This design was run with a modified .lib file in place of the original IHP SG13G2 PDK's. Gate delays, capacitances and power were changed (see the excerpt below), so these are not the results of the original IHP SG13G2. The PDK's .lef, .gds and wire RC files are unchanged.

`config.mk`:
```
export PLATFORM = ihp-sg13g2
export DESIGN_NAME = uart_tx_arbiter
export DESIGN_NICKNAME = d
export VERILOG_FILES = /design/src/rtl/uart_arb_pkg.sv /design/src/rtl/uart_tx_arbiter_rr_pick.sv /design/src/rtl/uart_tx_arbiter.sv
export SDC_FILE = /design/constraint.sdc
export NUM_CORES = 1
export LEC_CHECK = 0
export ABC_AREA = 1
export ABC_CLOCK_PERIOD_IN_PS = 7200
export BUFFER_PORTS_ARGS = -buffer_cell sg13g2_buf_2
export CORE_MARGIN = 25
export CORE_UTILIZATION = 47
export DETAILED_ROUTE_END_ITERATION = 7
export GPL_TIMING_DRIVEN = 0
export LIB_FILES = /design/modified/sg13g2_stdcell_typ_1p20V_25C.lib
export PLACE_DENSITY = 0.82
export SLEW_MARGIN = 40
export SYNTH_ARGS = -nofsm -noshare
export SYNTH_HDL_FRONTEND = slang
export SYNTH_SLANG_ARGS = --single-unit
```
`constraint.sdc`:
```
create_clock -name CP -period 7.2 [get_ports CP]
set_input_delay 1.44 -clock CP [delete_from_list [all_inputs] [get_ports CP]]
set_output_delay 1.44 -clock CP [all_outputs]
set_load 0.05 [all_outputs]
```
`src/rtl/uart_arb_pkg.sv`:
```
// Shared constants and FSM state encoding for the UART transmit arbiter.
package uart_arb_pkg;

  localparam int DEF_N_REQ   = 4;
  localparam int DEF_DATA_W  = 8;
  localparam int DEF_TIMEOUT = 4096;

  typedef enum logic [1:0] {
    IDLE  = 2'd0,
    ISSUE = 2'd1,
    WAIT  = 2'd2
  } arb_state_e;

endpackage

```
`src/rtl/uart_tx_arbiter_rr_pick.sv`:
```
// Combinational round-robin priority encoder: the search starts just after last_id_i
// and the first requester found in that order wins.
module rr_pick #(
  parameter int N_REQ = 4,
  parameter int ID_W  = $clog2(N_REQ)
) (
  input  logic [N_REQ-1:0] req_i,
  input  logic [ID_W-1:0]  last_id_i,
  output logic             valid_o,
  output logic [ID_W-1:0]  winner_o
);

  // Walk from the farthest candidate to the nearest so that the nearest set bit wins.
  always_comb begin
    valid_o  = 1'b0;
    winner_o = '0;
    for (int k = N_REQ; k >= 1; k--) begin
      valid_o  = valid_o | req_i[(int'(last_id_i) + k) % N_REQ];
      winner_o = req_i[(int'(last_id_i) + k) % N_REQ] ?
                 ID_W'((int'(last_id_i) + k) % N_REQ) : winner_o;
    end
  end

endmodule

```
`src/rtl/uart_tx_arbiter.sv`:
```
// Round-robin arbiter that shares one UART transmitter among N_REQ requesters,
// with a watchdog that abandons a frame when tx_done never arrives.
module uart_tx_arbiter
  import uart_arb_pkg::*;
#(
  parameter int N_REQ   = DEF_N_REQ,
  parameter int DATA_W  = DEF_DATA_W,
  parameter int TIMEOUT = DEF_TIMEOUT
) (
  input  logic                      CP,
  input  logic                      RST,
  input  logic [N_REQ-1:0]          req,
  input  logic [N_REQ*DATA_W-1:0]   req_data,
  output logic [N_REQ-1:0]          grant,
  output logic                      tx_en,
  output logic [DATA_W-1:0]         tx_data,
  input  logic                      tx_done,
  output logic                      busy,
  output logic [$clog2(N_REQ)-1:0]  cur_id,
  output logic                      timeout_err
);

  localparam int ID_W = $clog2(N_REQ);
  localparam int WD_W = $clog2(TIMEOUT);

  arb_state_e        state_q, state_d;
  logic [ID_W-1:0]   last_id_q, last_id_d;
  logic [ID_W-1:0]   cur_id_q, cur_id_d;
  logic [DATA_W-1:0] tx_data_q, tx_data_d;
  logic [N_REQ-1:0]  grant_q, grant_d;
  logic              tx_en_q, tx_en_d;
  logic              busy_q, busy_d;
  logic              err_q, err_d;
  logic [WD_W-1:0]   wd_q, wd_d;
  logic              pick_valid_s;
  logic [ID_W-1:0]   pick_id_s;

  rr_pick #(
    .N_REQ (N_REQ),
    .ID_W  (ID_W)
  ) u_rr_pick (
    .req_i     (req),
    .last_id_i (last_id_q),
    .valid_o   (pick_valid_s),
    .winner_o  (pick_id_s)
  );

  // Next-state and next-output logic; outputs are computed one cycle ahead and registered.
  always_comb begin
    state_d   = state_q;
    last_id_d = last_id_q;
    cur_id_d  = cur_id_q;
    tx_data_d = tx_data_q;
    grant_d   = '0;
    tx_en_d   = 1'b0;
    busy_d    = busy_q;
    err_d     = err_q;
    wd_d      = wd_q;
    case (state_q)
      IDLE: begin
        if (pick_valid_s) begin
          state_d            = ISSUE;
          last_id_d          = pick_id_s;
          cur_id_d           = pick_id_s;
          tx_data_d          = req_data[int'(pick_id_s)*DATA_W +: DATA_W];
          grant_d[pick_id_s] = 1'b1;
          tx_en_d            = 1'b1;
          busy_d             = 1'b1;
        end else begin
          busy_d = 1'b0;
        end
      end
      ISSUE: begin
        state_d = WAIT;
        wd_d    = '0;
      end
      WAIT: begin
        // A tx_done coinciding with expiry counts as a normal completion.
        if (tx_done) begin
          state_d = IDLE;
          busy_d  = 1'b0;
        end else if (wd_q == WD_W'(TIMEOUT - 1)) begin
          state_d = IDLE;
          busy_d  = 1'b0;
          err_d   = 1'b1;
        end else begin
          wd_d = wd_q + WD_W'(1'b1);
        end
      end
      default: begin
        state_d = IDLE;
        busy_d  = 1'b0;
      end
    endcase
  end

  // State and output registers; reset leaves requester 0 first in line.
  always_ff @(posedge CP or negedge RST) begin
    if (!RST) begin
      state_q   <= IDLE;
      last_id_q <= ID_W'(N_REQ - 1);
      cur_id_q  <= '0;
      tx_data_q <= '0;
      grant_q   <= '0;
      tx_en_q   <= 1'b0;
      busy_q    <= 1'b0;
      err_q     <= 1'b0;
      wd_q      <= '0;
    end else begin
      state_q   <= state_d;
      last_id_q <= last_id_d;
      cur_id_q  <= cur_id_d;
      tx_data_q <= tx_data_d;
      grant_q   <= grant_d;
      tx_en_q   <= tx_en_d;
      busy_q    <= busy_d;
      err_q     <= err_d;
      wd_q      <= wd_d;
    end
  end

  assign grant       = grant_q;
  assign tx_en       = tx_en_q;
  assign tx_data     = tx_data_q;
  assign busy        = busy_q;
  assign cur_id      = cur_id_q;
  assign timeout_err = err_q;

endmodule

```
`ihp-sg13g2_excerpts/config.mk`:
```
# Some lines of ihp-sg13g2/config.mk
# The design's config.mk overrides what is set with ?=.
export DONT_USE_CELLS += \
sg13g2_lgcp_1 \
sg13g2_sighold \
sg13g2_slgcp_1 \
sg13g2_dfrbp_2
export IO_PLACER_V ?= Metal2
export IO_PLACER_H ?= Metal3
export CORE_MARGIN ?= 17.5
export PLACE_DENSITY ?= 0.65
export MIN_ROUTING_LAYER    ?= Metal2
export MAX_ROUTING_LAYER    ?= Metal5
```
`ihp-sg13g2_excerpts/tech.lef`:
```
# Some lines of ihp-sg13g2/lef/sg13g2_tech.lef
LAYER Metal1
  TYPE ROUTING ;
  DIRECTION HORIZONTAL ;
  PITCH 0.42 ;
  WIDTH 0.16 ;
END Metal1
LAYER Metal2
  TYPE ROUTING ;
  DIRECTION VERTICAL ;
  PITCH 0.48 ;
  WIDTH 0.20 ;
END Metal2
LAYER Metal3
  TYPE ROUTING ;
  DIRECTION HORIZONTAL ;
  PITCH 0.42 ;
  WIDTH 0.20 ;
END Metal3
LAYER Metal4
  TYPE ROUTING ;
  DIRECTION VERTICAL ;
  PITCH 0.48 ;
  WIDTH 0.20 ;
END Metal4
LAYER Metal5
  TYPE ROUTING ;
  DIRECTION HORIZONTAL ;
  PITCH 0.42 ;
  WIDTH 0.20 ;
END Metal5
# Some lines of ihp-sg13g2/lef/sg13g2_stdcell.lef
SITE CoreSite
  CLASS CORE ;
  SIZE 0.48 BY 3.78 ;
END CoreSite
```
`ihp-sg13g2_excerpts/setRC.tcl`:
```
# Some lines of ihp-sg13g2/setRC.tcl
# kohm/um and pF/um, for estimates until the routed wires are extracted.
set_layer_rc -layer Metal2 -resistance 2.53519E-03 -capacitance 1.69121E-04
set_layer_rc -layer Metal3 -resistance 1.54329E-03 -capacitance 1.82832E-04
set_layer_rc -layer Metal4 -resistance 6.31424E-04 -capacitance 1.66454E-04
set_layer_rc -layer Metal5 -resistance 6.84051E-04 -capacitance 8.57431E-05
set_wire_rc -signal -resistance 2.07259E-03 -capacitance 1.73072E-04
set_wire_rc -clock -resistance 2.48603E-03 -capacitance 1.44812E-04
```
`ihp-sg13g2_excerpts/modified/cells.lib`:
```
/* modified .lib (not the original values) */
/* Excerpt of the modified library that the flow read. Cells: for some kinds of gate, the type with
   the most instances after synthesis of run 1. It also covers part of the worst setup path after
   synthesis of run 1. Some of that path's arcs have their delay table, with only the index points
   near the path's slews and loads. Further tables are examples, with their first few index points
   only. Everything else is left out. */
/* /design/modified/sg13g2_stdcell_typ_1p20V_25C.lib (modified) */
library (sg13g2_stdcell_typ_1p20V_25C) {
  delay_model : table_lookup;
  capacitive_load_unit (1,pf);
  leakage_power_unit : "1pW";
  time_unit : "1ns";
  voltage_unit : "1V";
  input_threshold_pct_fall : 50;
  input_threshold_pct_rise : 50;
  nom_voltage : 1.2;
  output_threshold_pct_fall : 50;
  output_threshold_pct_rise : 50;
  slew_lower_threshold_pct_fall : 20;
  slew_lower_threshold_pct_rise : 20;
  slew_upper_threshold_pct_fall : 80;
  slew_upper_threshold_pct_rise : 80;
  power_lut_template (POWER_7x7ds1) {
    variable_1 : input_transition_time;
    variable_2 : total_output_net_capacitance;
  }
  lu_table_template (TIMING_DELAY_7x7ds1) {
    variable_1 : input_net_transition;
    variable_2 : total_output_net_capacitance;
  }
  power_lut_template (passive_POWER_7x1ds1) {
    variable_1 : input_transition_time;
  }
  cell (sg13g2_a21oi_1) {
    area : 9.072;
    cell_leakage_power : 67.5414;
    pin (Y) {
      direction : "output";
      function : "!((A1*A2)+B1)";
      timing () {
        related_pin : "A1";
        timing_sense : negative_unate;
        timing_type : combinational;
        cell_rise (TIMING_DELAY_7x7ds1) {
          index_1 ("0.0186, 0.0966");
          index_2 ("0.001, 0.0234");
          values ( \
            "0.0905367, 0.344897", \
            "0.14021, 0.407543" \
          );
        }
      }
    }
    pin (A1) {
      direction : "input";
      capacitance : 0.00331531;
      rise_capacitance : 0.00328451;
      fall_capacitance : 0.00334611;
    }
    pin (A2) {
      direction : "input";
      capacitance : 0.00335444;
      rise_capacitance : 0.0034054;
      fall_capacitance : 0.00330348;
    }
    pin (B1) {
      direction : "input";
      capacitance : 0.00316612;
      rise_capacitance : 0.00324368;
      fall_capacitance : 0.00308857;
    }
  }
  cell (sg13g2_and2_1) {
    area : 9.072;
    cell_leakage_power : 83.9421;
    pin (X) {
      direction : "output";
      function : "(A*B)";
      timing () {
        related_pin : "A";
        timing_sense : positive_unate;
        timing_type : combinational;
        cell_rise (TIMING_DELAY_7x7ds1) {
          index_1 ("0.0186, 0.0966, 0.174");
          index_2 ("0.001, 0.0234, 0.039");
          values ( \
            "0.0888387, 0.18101, 0.239572", \
            "0.131973, 0.225448, 0.283908", \
            "0.160279, 0.254861, 0.313624" \
          );
        }
      }
    }
    pin (A) {
      direction : "input";
      capacitance : 0.00363586;
      rise_capacitance : 0.00363845;
      fall_capacitance : 0.00363326;
    }
    pin (B) {
      direction : "input";
      capacitance : 0.00362665;
      rise_capacitance : 0.00370298;
      fall_capacitance : 0.00355032;
    }
  }
  cell (sg13g2_buf_1) {
    area : 7.2576;
    cell_leakage_power : 56.2617;
    pin (X) {
      direction : "output";
      function : "A";
    }
    pin (A) {
      direction : "input";
      capacitance : 0.00228602;
      rise_capacitance : 0.00231566;
      fall_capacitance : 0.00225639;
    }
  }
  cell (sg13g2_buf_2) {
    area : 9.072;
    pin (X) {
      direction : "output";
      function : "A";
      timing () {
        related_pin : "A";
        timing_sense : positive_unate;
        timing_type : combinational;
        cell_rise (TIMING_DELAY_7x7ds1) {
          index_1 ("0.174, 0.3294");
          index_2 ("0.001, 0.0468, 0.078");
          values ( \
            "0.238998, 0.386571, 0.475452", \
            "0.310168, 0.466326, 0.55376" \
          );
        }
      }
    }
    pin (A) {
      direction : "input";
      capacitance : 0.00264545;
      rise_capacitance : 0.00268963;
      fall_capacitance : 0.00260128;
    }
  }
  cell (sg13g2_dfrbpq_1) {
    area : 48.9888;
    cell_leakage_power : 239.943;
    pin (Q) {
      direction : "output";
      function : "IQ";
      timing () {
        related_pin : "CLK";
        timing_sense : non_unate;
        timing_type : rising_edge;
        cell_rise (TIMING_DELAY_7x7ds1) {
          index_1 ("0.0186, 0.0966");
          index_2 ("0.001, 0.0234");
          values ( \
            "0.286051, 0.405447", \
            "0.354806, 0.475255" \
          );
        }
      }
    }
    pin (CLK) {
      direction : "input";
      capacitance : 0.00398834;
      rise_capacitance : 0.00427586;
      fall_capacitance : 0.00365289;
      internal_power () {
        rise_power (passive_POWER_7x1ds1) {
          index_1 ("0.0186, 0.0966, 0.174");
          values ( \
            "0.0107154, 0.0103407, 0.0103663" \
          );
        }
      }
    }
    pin (D) {
      direction : "input";
      capacitance : 0.00204425;
      rise_capacitance : 0.00202972;
      fall_capacitance : 0.0020588;
    }
    pin (RESET_B) {
      direction : "input";
      capacitance : 0.00732479;
      rise_capacitance : 0.00733909;
      fall_capacitance : 0.00731287;
    }
    ff (IQ,IQN) {
      clear : "RESET_B'";
      clocked_on : "CLK";
      next_state : "D";
    }
  }
  cell (sg13g2_inv_1) {
    area : 5.4432;
    cell_leakage_power : 39.062;
    pin (Y) {
      direction : "output";
      function : "!(A)";
      timing () {
        related_pin : "A";
        timing_sense : negative_unate;
        timing_type : combinational;
        cell_fall (TIMING_DELAY_7x7ds1) {
          index_1 ("0.0186, 0.0966, 0.174, 0.3294");
          index_2 ("0.001, 0.0234");
          values ( \
            "0.0371827, 0.134917", \
            "0.0742095, 0.22038", \
            "0.0942607, 0.284044", \
            "0.11962, 0.379311" \
          );
        }
      }
      internal_power () {
        related_pin : "A";
        rise_power (POWER_7x7ds1) {
          index_1 ("0.0186, 0.0966, 0.174");
          index_2 ("0.001, 0.0234, 0.039");
          values ( \
            "0.00165502, 0.00212826, 0.00212175", \
            "0.00165453, 0.00186483, 0.00194839", \
            "0.00185453, 0.00180411, 0.00185459" \
          );
        }
      }
    }
    pin (A) {
      direction : "input";
      capacitance : 0.00346961;
      rise_capacitance : 0.00353223;
      fall_capacitance : 0.00340701;
    }
  }
  cell (sg13g2_nand2_1) {
    area : 7.2576;
    cell_leakage_power : 54.4346;
    pin (Y) {
      direction : "output";
      function : "!(A*B)";
      timing () {
        related_pin : "A";
        timing_sense : negative_unate;
        timing_type : combinational;
        cell_rise (TIMING_DELAY_7x7ds1) {
          index_1 ("0.0186, 0.0966, 0.174");
          index_2 ("0.001, 0.0234, 0.039");
          values ( \
            "0.0379391, 0.145057, 0.21726", \
            "0.0729884, 0.216287, 0.291066", \
            "0.0904794, 0.272724, 0.356435" \
          );
        }
      }
    }
    pin (A) {
      direction : "input";
      capacitance : 0.00430004;
      rise_capacitance : 0.00436218;
      fall_capacitance : 0.00423789;
    }
    pin (B) {
      direction : "input";
      capacitance : 0.0044374;
      rise_capacitance : 0.00461308;
      fall_capacitance : 0.0042617;
    }
  }
  cell (sg13g2_nor2_1) {
    area : 7.2576;
    cell_leakage_power : 50.5833;
    pin (Y) {
      direction : "output";
      function : "!(A+B)";
      timing () {
        related_pin : "B";
        timing_sense : negative_unate;
        timing_type : combinational;
        cell_rise (TIMING_DELAY_7x7ds1) {
          index_1 ("0.0186, 0.0966");
          index_2 ("0.001, 0.0234");
          values ( \
            "0.0492667, 0.233359", \
            "0.0810624, 0.282431" \
          );
        }
        cell_fall (TIMING_DELAY_7x7ds1) {
          index_1 ("0.0966, 0.174, 0.3294");
          index_2 ("0.001, 0.0234");
          values ( \
            "0.0600431, 0.166496", \
            "0.0758156, 0.214278", \
            "0.0957282, 0.285727" \
          );
        }
      }
      internal_power () {
        related_pin : "B";
        rise_power (POWER_7x7ds1) {
          index_1 ("0.0186, 0.0966, 0.174");
          index_2 ("0.001, 0.0234");
          values ( \
            "0.00161027, 0.00191146", \
            "0.00155014, 0.00172886", \
            "0.00166122, 0.00171292" \
          );
        }
      }
    }
    pin (A) {
      direction : "input";
      capacitance : 0.00304068;
      rise_capacitance : 0.00301218;
      fall_capacitance : 0.00306918;
    }
    pin (B) {
      direction : "input";
      capacitance : 0.00291906;
      rise_capacitance : 0.00299277;
      fall_capacitance : 0.00284534;
    }
  }
  cell (sg13g2_nor2b_1) {
    area : 9.072;
    pin (Y) {
      direction : "output";
      function : "!(A+!B_N)";
      timing () {
        related_pin : "B_N";
        timing_sense : positive_unate;
        timing_type : combinational;
        cell_rise (TIMING_DELAY_7x7ds1) {
          index_1 ("0.0186, 0.0966");
          index_2 ("0.001, 0.0234");
          values ( \
            "0.0999279, 0.282447", \
            "0.146546, 0.329409" \
          );
        }
      }
    }
    pin (A) {
      direction : "input";
      capacitance : 0.00292348;
      rise_capacitance : 0.00299738;
      fall_capacitance : 0.00284958;
    }
    pin (B_N) {
      direction : "input";
      capacitance : 0.00226593;
      rise_capacitance : 0.00229613;
      fall_capacitance : 0.00223574;
    }
  }
  cell (sg13g2_nor3_1) {
    area : 9.072;
    pin (Y) {
      direction : "output";
      function : "!(A+B+C)";
      timing () {
        related_pin : "C";
        timing_sense : negative_unate;
        timing_type : combinational;
        cell_fall (TIMING_DELAY_7x7ds1) {
          index_1 ("0.0966, 0.174");
          index_2 ("0.001, 0.0234");
          values ( \
            "0.0659185, 0.166026", \
            "0.0831363, 0.213764" \
          );
        }
      }
    }
    pin (A) {
      direction : "input";
      capacitance : 0.00301098;
      rise_capacitance : 0.00297013;
      fall_capacitance : 0.00305182;
    }
    pin (B) {
      direction : "input";
      capacitance : 0.00302226;
      rise_capacitance : 0.00301265;
      fall_capacitance : 0.00303188;
    }
    pin (C) {
      direction : "input";
      capacitance : 0.00289876;
      rise_capacitance : 0.00297618;
      fall_capacitance : 0.00282134;
    }
  }
  cell (sg13g2_o21ai_1) {
    area : 9.072;
    cell_leakage_power : 63.32;
    pin (Y) {
      direction : "output";
      function : "!((A1+A2)*B1)";
      timing () {
        related_pin : "A1";
        timing_sense : negative_unate;
        timing_type : combinational;
        cell_rise (TIMING_DELAY_7x7ds1) {
          index_1 ("0.0186, 0.0966");
          index_2 ("0.001, 0.0234, 0.039");
          values ( \
            "0.100931, 0.337677, 0.499786", \
            "0.143976, 0.386608, 0.549145" \
          );
        }
      }
    }
    pin (A1) {
      direction : "input";
      capacitance : 0.0043493;
      rise_capacitance : 0.00446879;
      fall_capacitance : 0.00422981;
    }
    pin (A2) {
      direction : "input";
      capacitance : 0.00430937;
      rise_capacitance : 0.00455053;
      fall_capacitance : 0.00406822;
    }
    pin (B1) {
      direction : "input";
      capacitance : 0.00414042;
      rise_capacitance : 0.00425651;
      fall_capacitance : 0.00402434;
    }
  }
  cell (sg13g2_xnor2_1) {
    area : 14.5152;
    cell_leakage_power : 89.5928;
    pin (Y) {
      direction : "output";
      function : "!(A^B)";
      timing () {
        related_pin : "A";
        timing_sense : non_unate;
        timing_type : combinational;
        cell_rise (TIMING_DELAY_7x7ds1) {
          index_1 ("0.0186, 0.0966, 0.174");
          index_2 ("0.001, 0.0234");
          values ( \
            "0.0815942, 0.279622", \
            "0.122907, 0.327875", \
            "0.148571, 0.369551" \
          );
        }
      }
    }
    pin (A) {
      direction : "input";
      capacitance : 0.0075332;
      rise_capacitance : 0.00757767;
      fall_capacitance : 0.00748872;
    }
    pin (B) {
      direction : "input";
      capacitance : 0.00681834;
      rise_capacitance : 0.00684688;
      fall_capacitance : 0.00678979;
    }
  }
}
```
Results with the modified .lib:
# Cells and area after synthesis of run 1, for the excerpt's cell types
# synth_cells_by_type
cell,n,area_um2
nor2_1,98,711.2
nor3_1,43,390.1
inv_1,36,196.0
dfrbpq_1,33,1616.6
nor2b_1,17,154.2
nand2_1,17,123.4
a21oi_1,9,81.6
and2_1,7,63.5
buf_1,5,36.3
buf_2,4,36.3
o21ai_1,3,27.2
xnor2_1,1,14.5
other types (11),18,237.7
all cells,291,3688.7

# Cell delays on the worst setup path before layout of run 1
# No wires, ideal clock.
# synth_path_start
kind,in2reg
input_arrival_ns,1.4400
# synth_arcs
cell,arc,edge_in_out,input_transition_ns,fanout,load_pF,arc_delay_ns
nor2b_1,B_N -> Y,rise -> rise,0.0000,2,0.0060,0.1296
nor2_1,B -> Y,rise -> fall,0.1117,2,0.0051,0.0837
nor2b_1,A -> Y,fall -> rise,0.0565,2,0.0060,0.1077
nor2_1,A -> Y,rise -> fall,0.1034,1,0.0022,0.0790
nor2b_1,B_N -> Y,fall -> fall,0.0481,3,0.0085,0.1248
nor2_1,B -> Y,fall -> rise,0.0603,2,0.0060,0.1093
nor2_1,B -> Y,rise -> fall,0.1085,1,0.0028,0.0716
nor2_1,B -> Y,fall -> rise,0.0535,5,0.0146,0.1800
buf_2,A -> X,rise -> rise,0.1948,10,0.0298,0.3422
nor3_1,C -> Y,rise -> fall,0.1531,1,0.0028,0.0886
nor2_1,B -> Y,fall -> rise,0.0897,1,0.0035,0.1008
inv_1,A -> Y,rise -> fall,0.1060,1,0.0028,0.0890
nor3_1,C -> Y,fall -> rise,0.0593,1,0.0030,0.1196
nor2_1,B -> Y,rise -> fall,0.1170,1,0.0021,0.0696
# synth_capture
arrival_ns,3.1356
required_ns,6.9658
path_slack_ns,3.8302

Results with the modified .lib:
==> reports/qor.yml, run 1 <==
synthesis:
  ys_seq_elements: 33
  yosysSeqAreaShare_pct: 43.8
  yosysUniqueCellTypes: 23
  synth_ff_type: "dfrbpq_1"
  synthesis.instances: 291
  netlist_area_um2: 3690
  avgSynthCellArea_um2: 12.7
  synth_fp_nets: 330
  yosysWarnings: 1
run_status:
  outcome: "completed"
die:
  std_cell_rows: 23
  n_tap_cell: 0
  fp.dieArea_um2: 19200
  ios: 56
  initial_core_util_pct: 48.3
  core_area_um2: 7640
  die_y_um: 139
  die_w_um: 139
placement:
  gp_congestion: 0.533
  dp_hpwl_um: 6670
  dpl_cell_area_um2: 4300
  portBuffers: 55
worst_setup_path:
  crit_path_top_delay_cell: "buf_1"
  cp_max_fo: 8
  endpoint_kind: "flop"
  critical_path.startpoint_type: "input port"
  setup.worst_path.class: "input port to flop"
  cp_cell_sequence: "buf_2, nor4_1, nor2_1, buf_1, inv_1, buf_1, buf_1, nor2_1, a21oi_1, inv_1"
  crit_arrival_ns: 4.21
  slowest_delay_ns: 0.41
  worstPathRequired_ns: 7.50
  cp_common_cell: "buf_1"
sta:
  tightest_slew_ns: 0.609
  hold_viol: 0
  fanout_violations: 0
  fin_worst_skew_ns: 0.0121
  fin_crit_sh_pct: 54.3
  rsz0062_at_grt: "false"
  slew_headroom_pct: 75.7
  maxSlewViolCount: 0
  min_period_ns: 3.91
  setup-violations-final: 0
  fmax_ghz: 0.256
  finalSetupTns_ns: 0
final_layout:
  nets: 412
  insertedDiodeCount: 0
  drive_above_1_share_pct: 22.8
  layout.cell_area.non_filler_um2: 4540
  area_growth_pct: 23.0
power_and_ir_drop:
  power.leakage_uw: 0.106
  swShare_pct: 43.8
  p_int_uw: 582
  seq_power_share_pct: 37.5
  vdd_drop_max_v: 0.00117
  netSwitchingPower_uw: 454
  p_comb_share_pct: 51.0
  p_clk_share_pct: 11.6
  powerDensity_nw_per_um2: 228
global_routing:
  grt_max_degree: 9
  grt_pass1_vias: 2030
  track_usage_pct: 5.87
  gr-total-overflow: 0
  grt_pass1_wl_um: 12800
  grt_antenna_before_repair: 0
worst_hold_path:
  min_path_type: "flop to flop"
cts:
  cts_tree: "built"
  path_clk_slew_ns: 0.09
  clock_sinks: 33
  holdBufCountCts: 0
  post_cts_resized: 0
  clk_latency_ns: 0.52
  ctsRootBufferMaster: "buf_4"
  cts_buffers: 9
  cts_buffer_depth: 2
  h-tree-depth: 3
  cts_setup_buffers: 0
route:
  wire_per_inst_um: 21.5
  first_pass_iters: 4
  vias: 2041
  drt_iter0_drc: 171
  vias_per_cell: 5.40
  drt_wl_total_um: 8130
  ant_nets: 0
  drc: 0
run:
  drv_cap: 0
-- through the flow --
stage | worst slack (ns) | utilization, % | power [µW] | instances | hold WS, ns
final | 3.29 | 59.4 | 1040 | 378 | 0.586
after floorplan | 3.83 | - | 769 | 291 | 0.582
after detailed placement | 2.77 | 56.4 | 920 | 362 | 0.540
after global placement | 3.17 | 54.8 | 879 | 346 | 0.541
after global routing | 3.06 | 59.4 | 1120 | 378 | 0.627
after CTS | 3.33 | 59.4 | 1040 | 378 | 0.593
-- routing by layer --
metal | global-route usage [%] | vias to the layer above | part of all wire, % | routed length, µm
Metal5 | 0 | - | 0 | 0
Metal3 | 9.27 | 46 | 43 | 3490
Metal2 | 14.8 | 896 | 54 | 4390
Metal1 | - | 1099 | - | -
Metal4 | 0 | 0 | 3.1 | 254
-- cell usage after synthesis, types with 3 or more instances --
library cell | instances | area (µm²)
buf_1 | 5 | 36.3
and2_1 | 7 | 63.5
nor2_1 | 98 | 711
inv_1 | 36 | 196
nand2b_1 | 4 | 36.3
nor2b_1 | 17 | 154
a21oi_1 | 9 | 81.6
nor3_1 | 43 | 390
nand2_2 | 3 | 32.7
nand2_1 | 17 | 123
o21ai_1 | 3 | 27.2
buf_2 | 4 | 36.3
dfrbpq_1 | 33 | 1620
-- layout by cell type (no fill, tap or decap), types with 4 or more instances in the layout --
cell      netlist  routed
inv_1          36      36
nand2_1        17      17
buf_4           1      17
nor2b_1        17      17
a21oi_1         9       9
buf_1           5      21
nor2_1         98      98
and2_1          7       7
nor3_1         43      43
dfrbpq_1       33      33
nand2b_1        4       4
buf_2           4      59
-- kinds of logic (layout without fill, tap and decap cells) --
logic type | after synthesis | after routing | share of synthesized area [%]
xor gates and xnor gates | 2 | 2 | 0.787
buffers and inverters | 47 | 134 | 8.31
and+or+nand+nor | 197 | 197 | 44.1
AOI/OAI and AO/OA | 12 | 12 | 2.95
DFF | 33 | 33 | 43.8
-- worst max-delay path: cells and delay by family --
family | cells | cell delay (ns)
buffers and inverters | 6 | 1.77
and+or+nand+nor | 3 | 0.81
AOI/OAI and AO/OA | 1 | 0.19
-- power groups by stage --
stage                     clock network, µW  logic (µW)  registers, µW
after global placement                    0         486            393
after CTS                               123         528            388
final                                   120         528            388
after global routing                    130         595            395
after floorplan                           0         321            448
after detailed placement                  0         525            395
-- flip-flops by register name, indices dropped and copies added, names as in the netlist --
| name | count |
|---|---|
| busy | 1 |
| grant | 4 |
| timeout_err | 1 |
| tx_en | 1 |
| state_q | 2 |
| tx_data | 8 |
| cur_id | 2 |
| last_id_q | 2 |
| wd_q | 12 |
-- final timing paths --
check	start	to	slack (ns)	cells after the start
worst max-delay path	req[2]	last_id_q[1]	3.29	10
worst min-delay path	tx_data[6]	tx_data[6]	0.59	2
worst max register to register	last_id_q[0]	tx_data[5]	3.44	15
worst min register to register	tx_data[6]	tx_data[6]	0.59	2
max in group asynchronous	RST	grant[3]	3.73	4
min in group asynchronous	RST	wd_q[5]	1.86	2
-- cell type report --
class / instances / area, µm²
Buffer: 11 / 111
Clock buffer: 16 / 232
Fill cell: 454 / 3100
Inverter: 36 / 196
Multi-Input combinational cell: 211 / 1770
Sequential cell: 33 / 1620
Timing Repair Buffer: 71 / 615
No activity file was read; power rests on OpenSTA's default activity.
==> run 2: changes to the inputs <==
ABC_CLOCK_PERIOD_IN_PS = 3400   (was 7200)
PLACE_DENSITY = 0.85   (was 0.82)
clock period = 3.4 ns   (was 7.2 ns; I/O delays follow)
Results with the modified .lib:
==> run 2 against run 1 <==
Global-route usage is 0.083 points lower. First-iteration DRC count is 24% lower. Die area stayed put. Clock-buffer cell count stayed put. Sequential share of layout area is 1.3 points lower.
==> reports/qor.yml, run 2 (same netlist as run 1, synthesis figures left out) <==
run_status:
  outcome: "completed"
cts:
  cts_buffers: 9  # unchanged
  cts_buffer_depth: 2  # unchanged
  path_clk_slew_ns: 0.10  # about the same
  ctsRootBufferMaster: "buf_4"
  clock_sinks: 33  # unchanged
  clk_latency_ns: 0.53  # about the same
  cts_tree: "built"
  holdBufCountCts: 0  # unchanged
  h-tree-depth: 3  # unchanged
die:
  initial_core_util_pct: 48.3  # unchanged
  die_w_um: 139  # unchanged
  ios: 56  # unchanged
  die_y_um: 139  # unchanged
  std_cell_rows: 23  # unchanged
  n_tap_cell: 0  # unchanged
  fp.dieArea_um2: 19200  # unchanged
  core_area_um2: 7640  # unchanged
final_layout:
  final_cell_mix: "95 x nor2_1, 59 x buf_2, 43 x nor3_1"
  drive_above_1_share_pct: 26.4  # +3.6 points
  insertedDiodeCount: 0  # unchanged
  largest_reg_flops: 12  # unchanged
  regMostFlops: "wd_q"
  fillers: 417  # -8.1%
  area_growth_pct: 27.6
  nets: 421  # +2.2%
  final_common_cell: "nor2_1"
route:
  vias_per_cell: 5.25  # -2.9%
  drc: 0  # unchanged
  vias: 2030  # -0.54%
  wire_per_inst_um: 21.2  # -1.4%
  drt_iter0_drc: 130  # -24%
  drt_wl_total_um: 8210  # +0.98%
  first_pass_iters: 4  # unchanged
  ant_nets: 0  # unchanged
sta:
  tightest_slew_ns: 0.627  # +0.0176 ns
  min_period_ns: 3.18
  slew_headroom_pct: 75.0  # -0.70 points
  setup_ws_ns: 0.218  # -3.07 ns
  maxSlewViolCount: 0  # unchanged
  setup-violations-final: 0  # unchanged
  hold_viol: 0  # unchanged
  fin_crit_sh_pct: 93.6
  fanout_violations: 0  # unchanged
  fmax_ghz: 0.314
  fin_worst_skew_ns: 0.00832  # -0.00375 ns
worst_setup_path:
  r2r_start: "last_id_q[0]"
  crit_arrival_ns: 3.51  # -0.70 ns
  cp_max_fo: 8  # unchanged
  r2r_cells: 15  # unchanged
  worstPathRequired_ns: 3.73  # -3.77 ns
  critical_path.startpoint_type: "flop"
  timing.rr.end: "tx_data[5]"
  startpoint: "last_id_q[0]"
  setup.worst_path.class: "flop to flop"
  endpoint_kind: "flop"
  rrSetupSlack_ns: 0.22  # -3.22 ns
  crit_path_end: "tx_data[5]"
global_routing:
  gr-total-overflow: 0  # unchanged
  grt_antenna_before_repair: 0  # unchanged
  grt_pass1_vias: 2037  # +0.34%
  grt_pass1_wl_um: 12400  # -3.1%
  track_usage_pct: 5.79  # -0.083 points
  grt_max_degree: 9  # unchanged
placement:
  dp_hpwl_um: 6590  # -1.2%
  gp_congestion: 0.547  # +2.6%
  portBuffers: 55  # unchanged
  dp_slack_ns: -0.354  # -3.12 ns
worst_hold_path:
  min_path_type: "flop to flop"
run:
  drv_cap: 0  # unchanged
run 2: cell types whose count changed in the layout (fill, tap and decap cells not counted), moves of 2 or more:
| cell | change |
|---|---|
| nor2b_1 | -2 |
| nand2_2 | +2 |
| buf_4 | +4 |
| nor2b_2 | +2 |
| nor2_1 | -3 |
| nor2_2 | +3 |
| nand2_1 | -2 |
| buf_1 | +2 |
| buf_8 | +3 |
run 2: stage by stage:
step / hold slack (ns) / area [µm²] / cells / setup TNS, ns / util, %
floorplan: 0.582 / 3690 / 291 / 0 / -
global placement: 0.544 / 4190 / 346 / 0 / 54.8
detailed placement: 0.546 / 4300 / 362 / -2.82 / 56.4
CTS: 0.599 / 4580 / 380 / 0 / 59.9
global route: 0.572 / 4710 / 387 / -0.101 / 61.7
finish: 0.597 / 4710 / 387 / 0 / 61.7
run 2: area by class of cell:
cell class	instances	area, µm²	share of cell area, %
repair buffers	81	751	16.0
flip-flops and latches	33	1620	34.4
clock buffers	16	232	4.93
multi-input cells	211	1790	38.0
inverters	36	198	4.20
plain buffers	10	118	2.50
run 2: what timing repair did:
action,in CTS,in global routing
pin swaps,1,4
hold endpoints to repair,0,0
setup buffers,2,8
setup endpoints to repair,20,24
resized for setup,6,19
run 2: worst max-delay path, cell delays in order, from the launching register on:
cell	delay [ns]
dfrbpq_2	0.40
buf_4	0.22
buf_4	0.26
xnor2_1	0.25
nor2b_1	0.14
nor2_1	0.15
nor2b_2	0.09
nor2_1	0.15
nor2_1	0.11
nor2_2	0.17
buf_8	0.24
buf_4	0.27
nand2b_1	0.17
nand2_1	0.13
nor2b_1	0.17
nor2_1	0.06
run 2: worst min-delay path by stage:
stage | from | depth (start not counted) | slack [ns] | to
global route | req[3] | 3 | 0.57 | state_q[0]
CTS | tx_data[6] | 2 | 0.60 | tx_data[6]
finish | tx_data[3] | 2 | 0.60 | tx_data[3]
floorplan | wd_q[7] | 2 | 0.58 | wd_q[7]
detailed placement | tx_data[5] | 2 | 0.55 | tx_data[5]
global placement | tx_data[0] | 2 | 0.54 | tx_data[0]
run 2: metal layers:
metal	vias up	routed length, µm	share of wire [%]	global-route usage, %
Metal1	1117	-	-	-
Metal5	-	3	0.037	0
Metal4	2	226	2.8	0.0236
Metal3	45	3470	42	9.02
Metal2	866	4510	55	14.8
Power of run 2 is not shown: default switching activity piles up to over one toggle a cycle in this logic, so the estimate is an artifact.
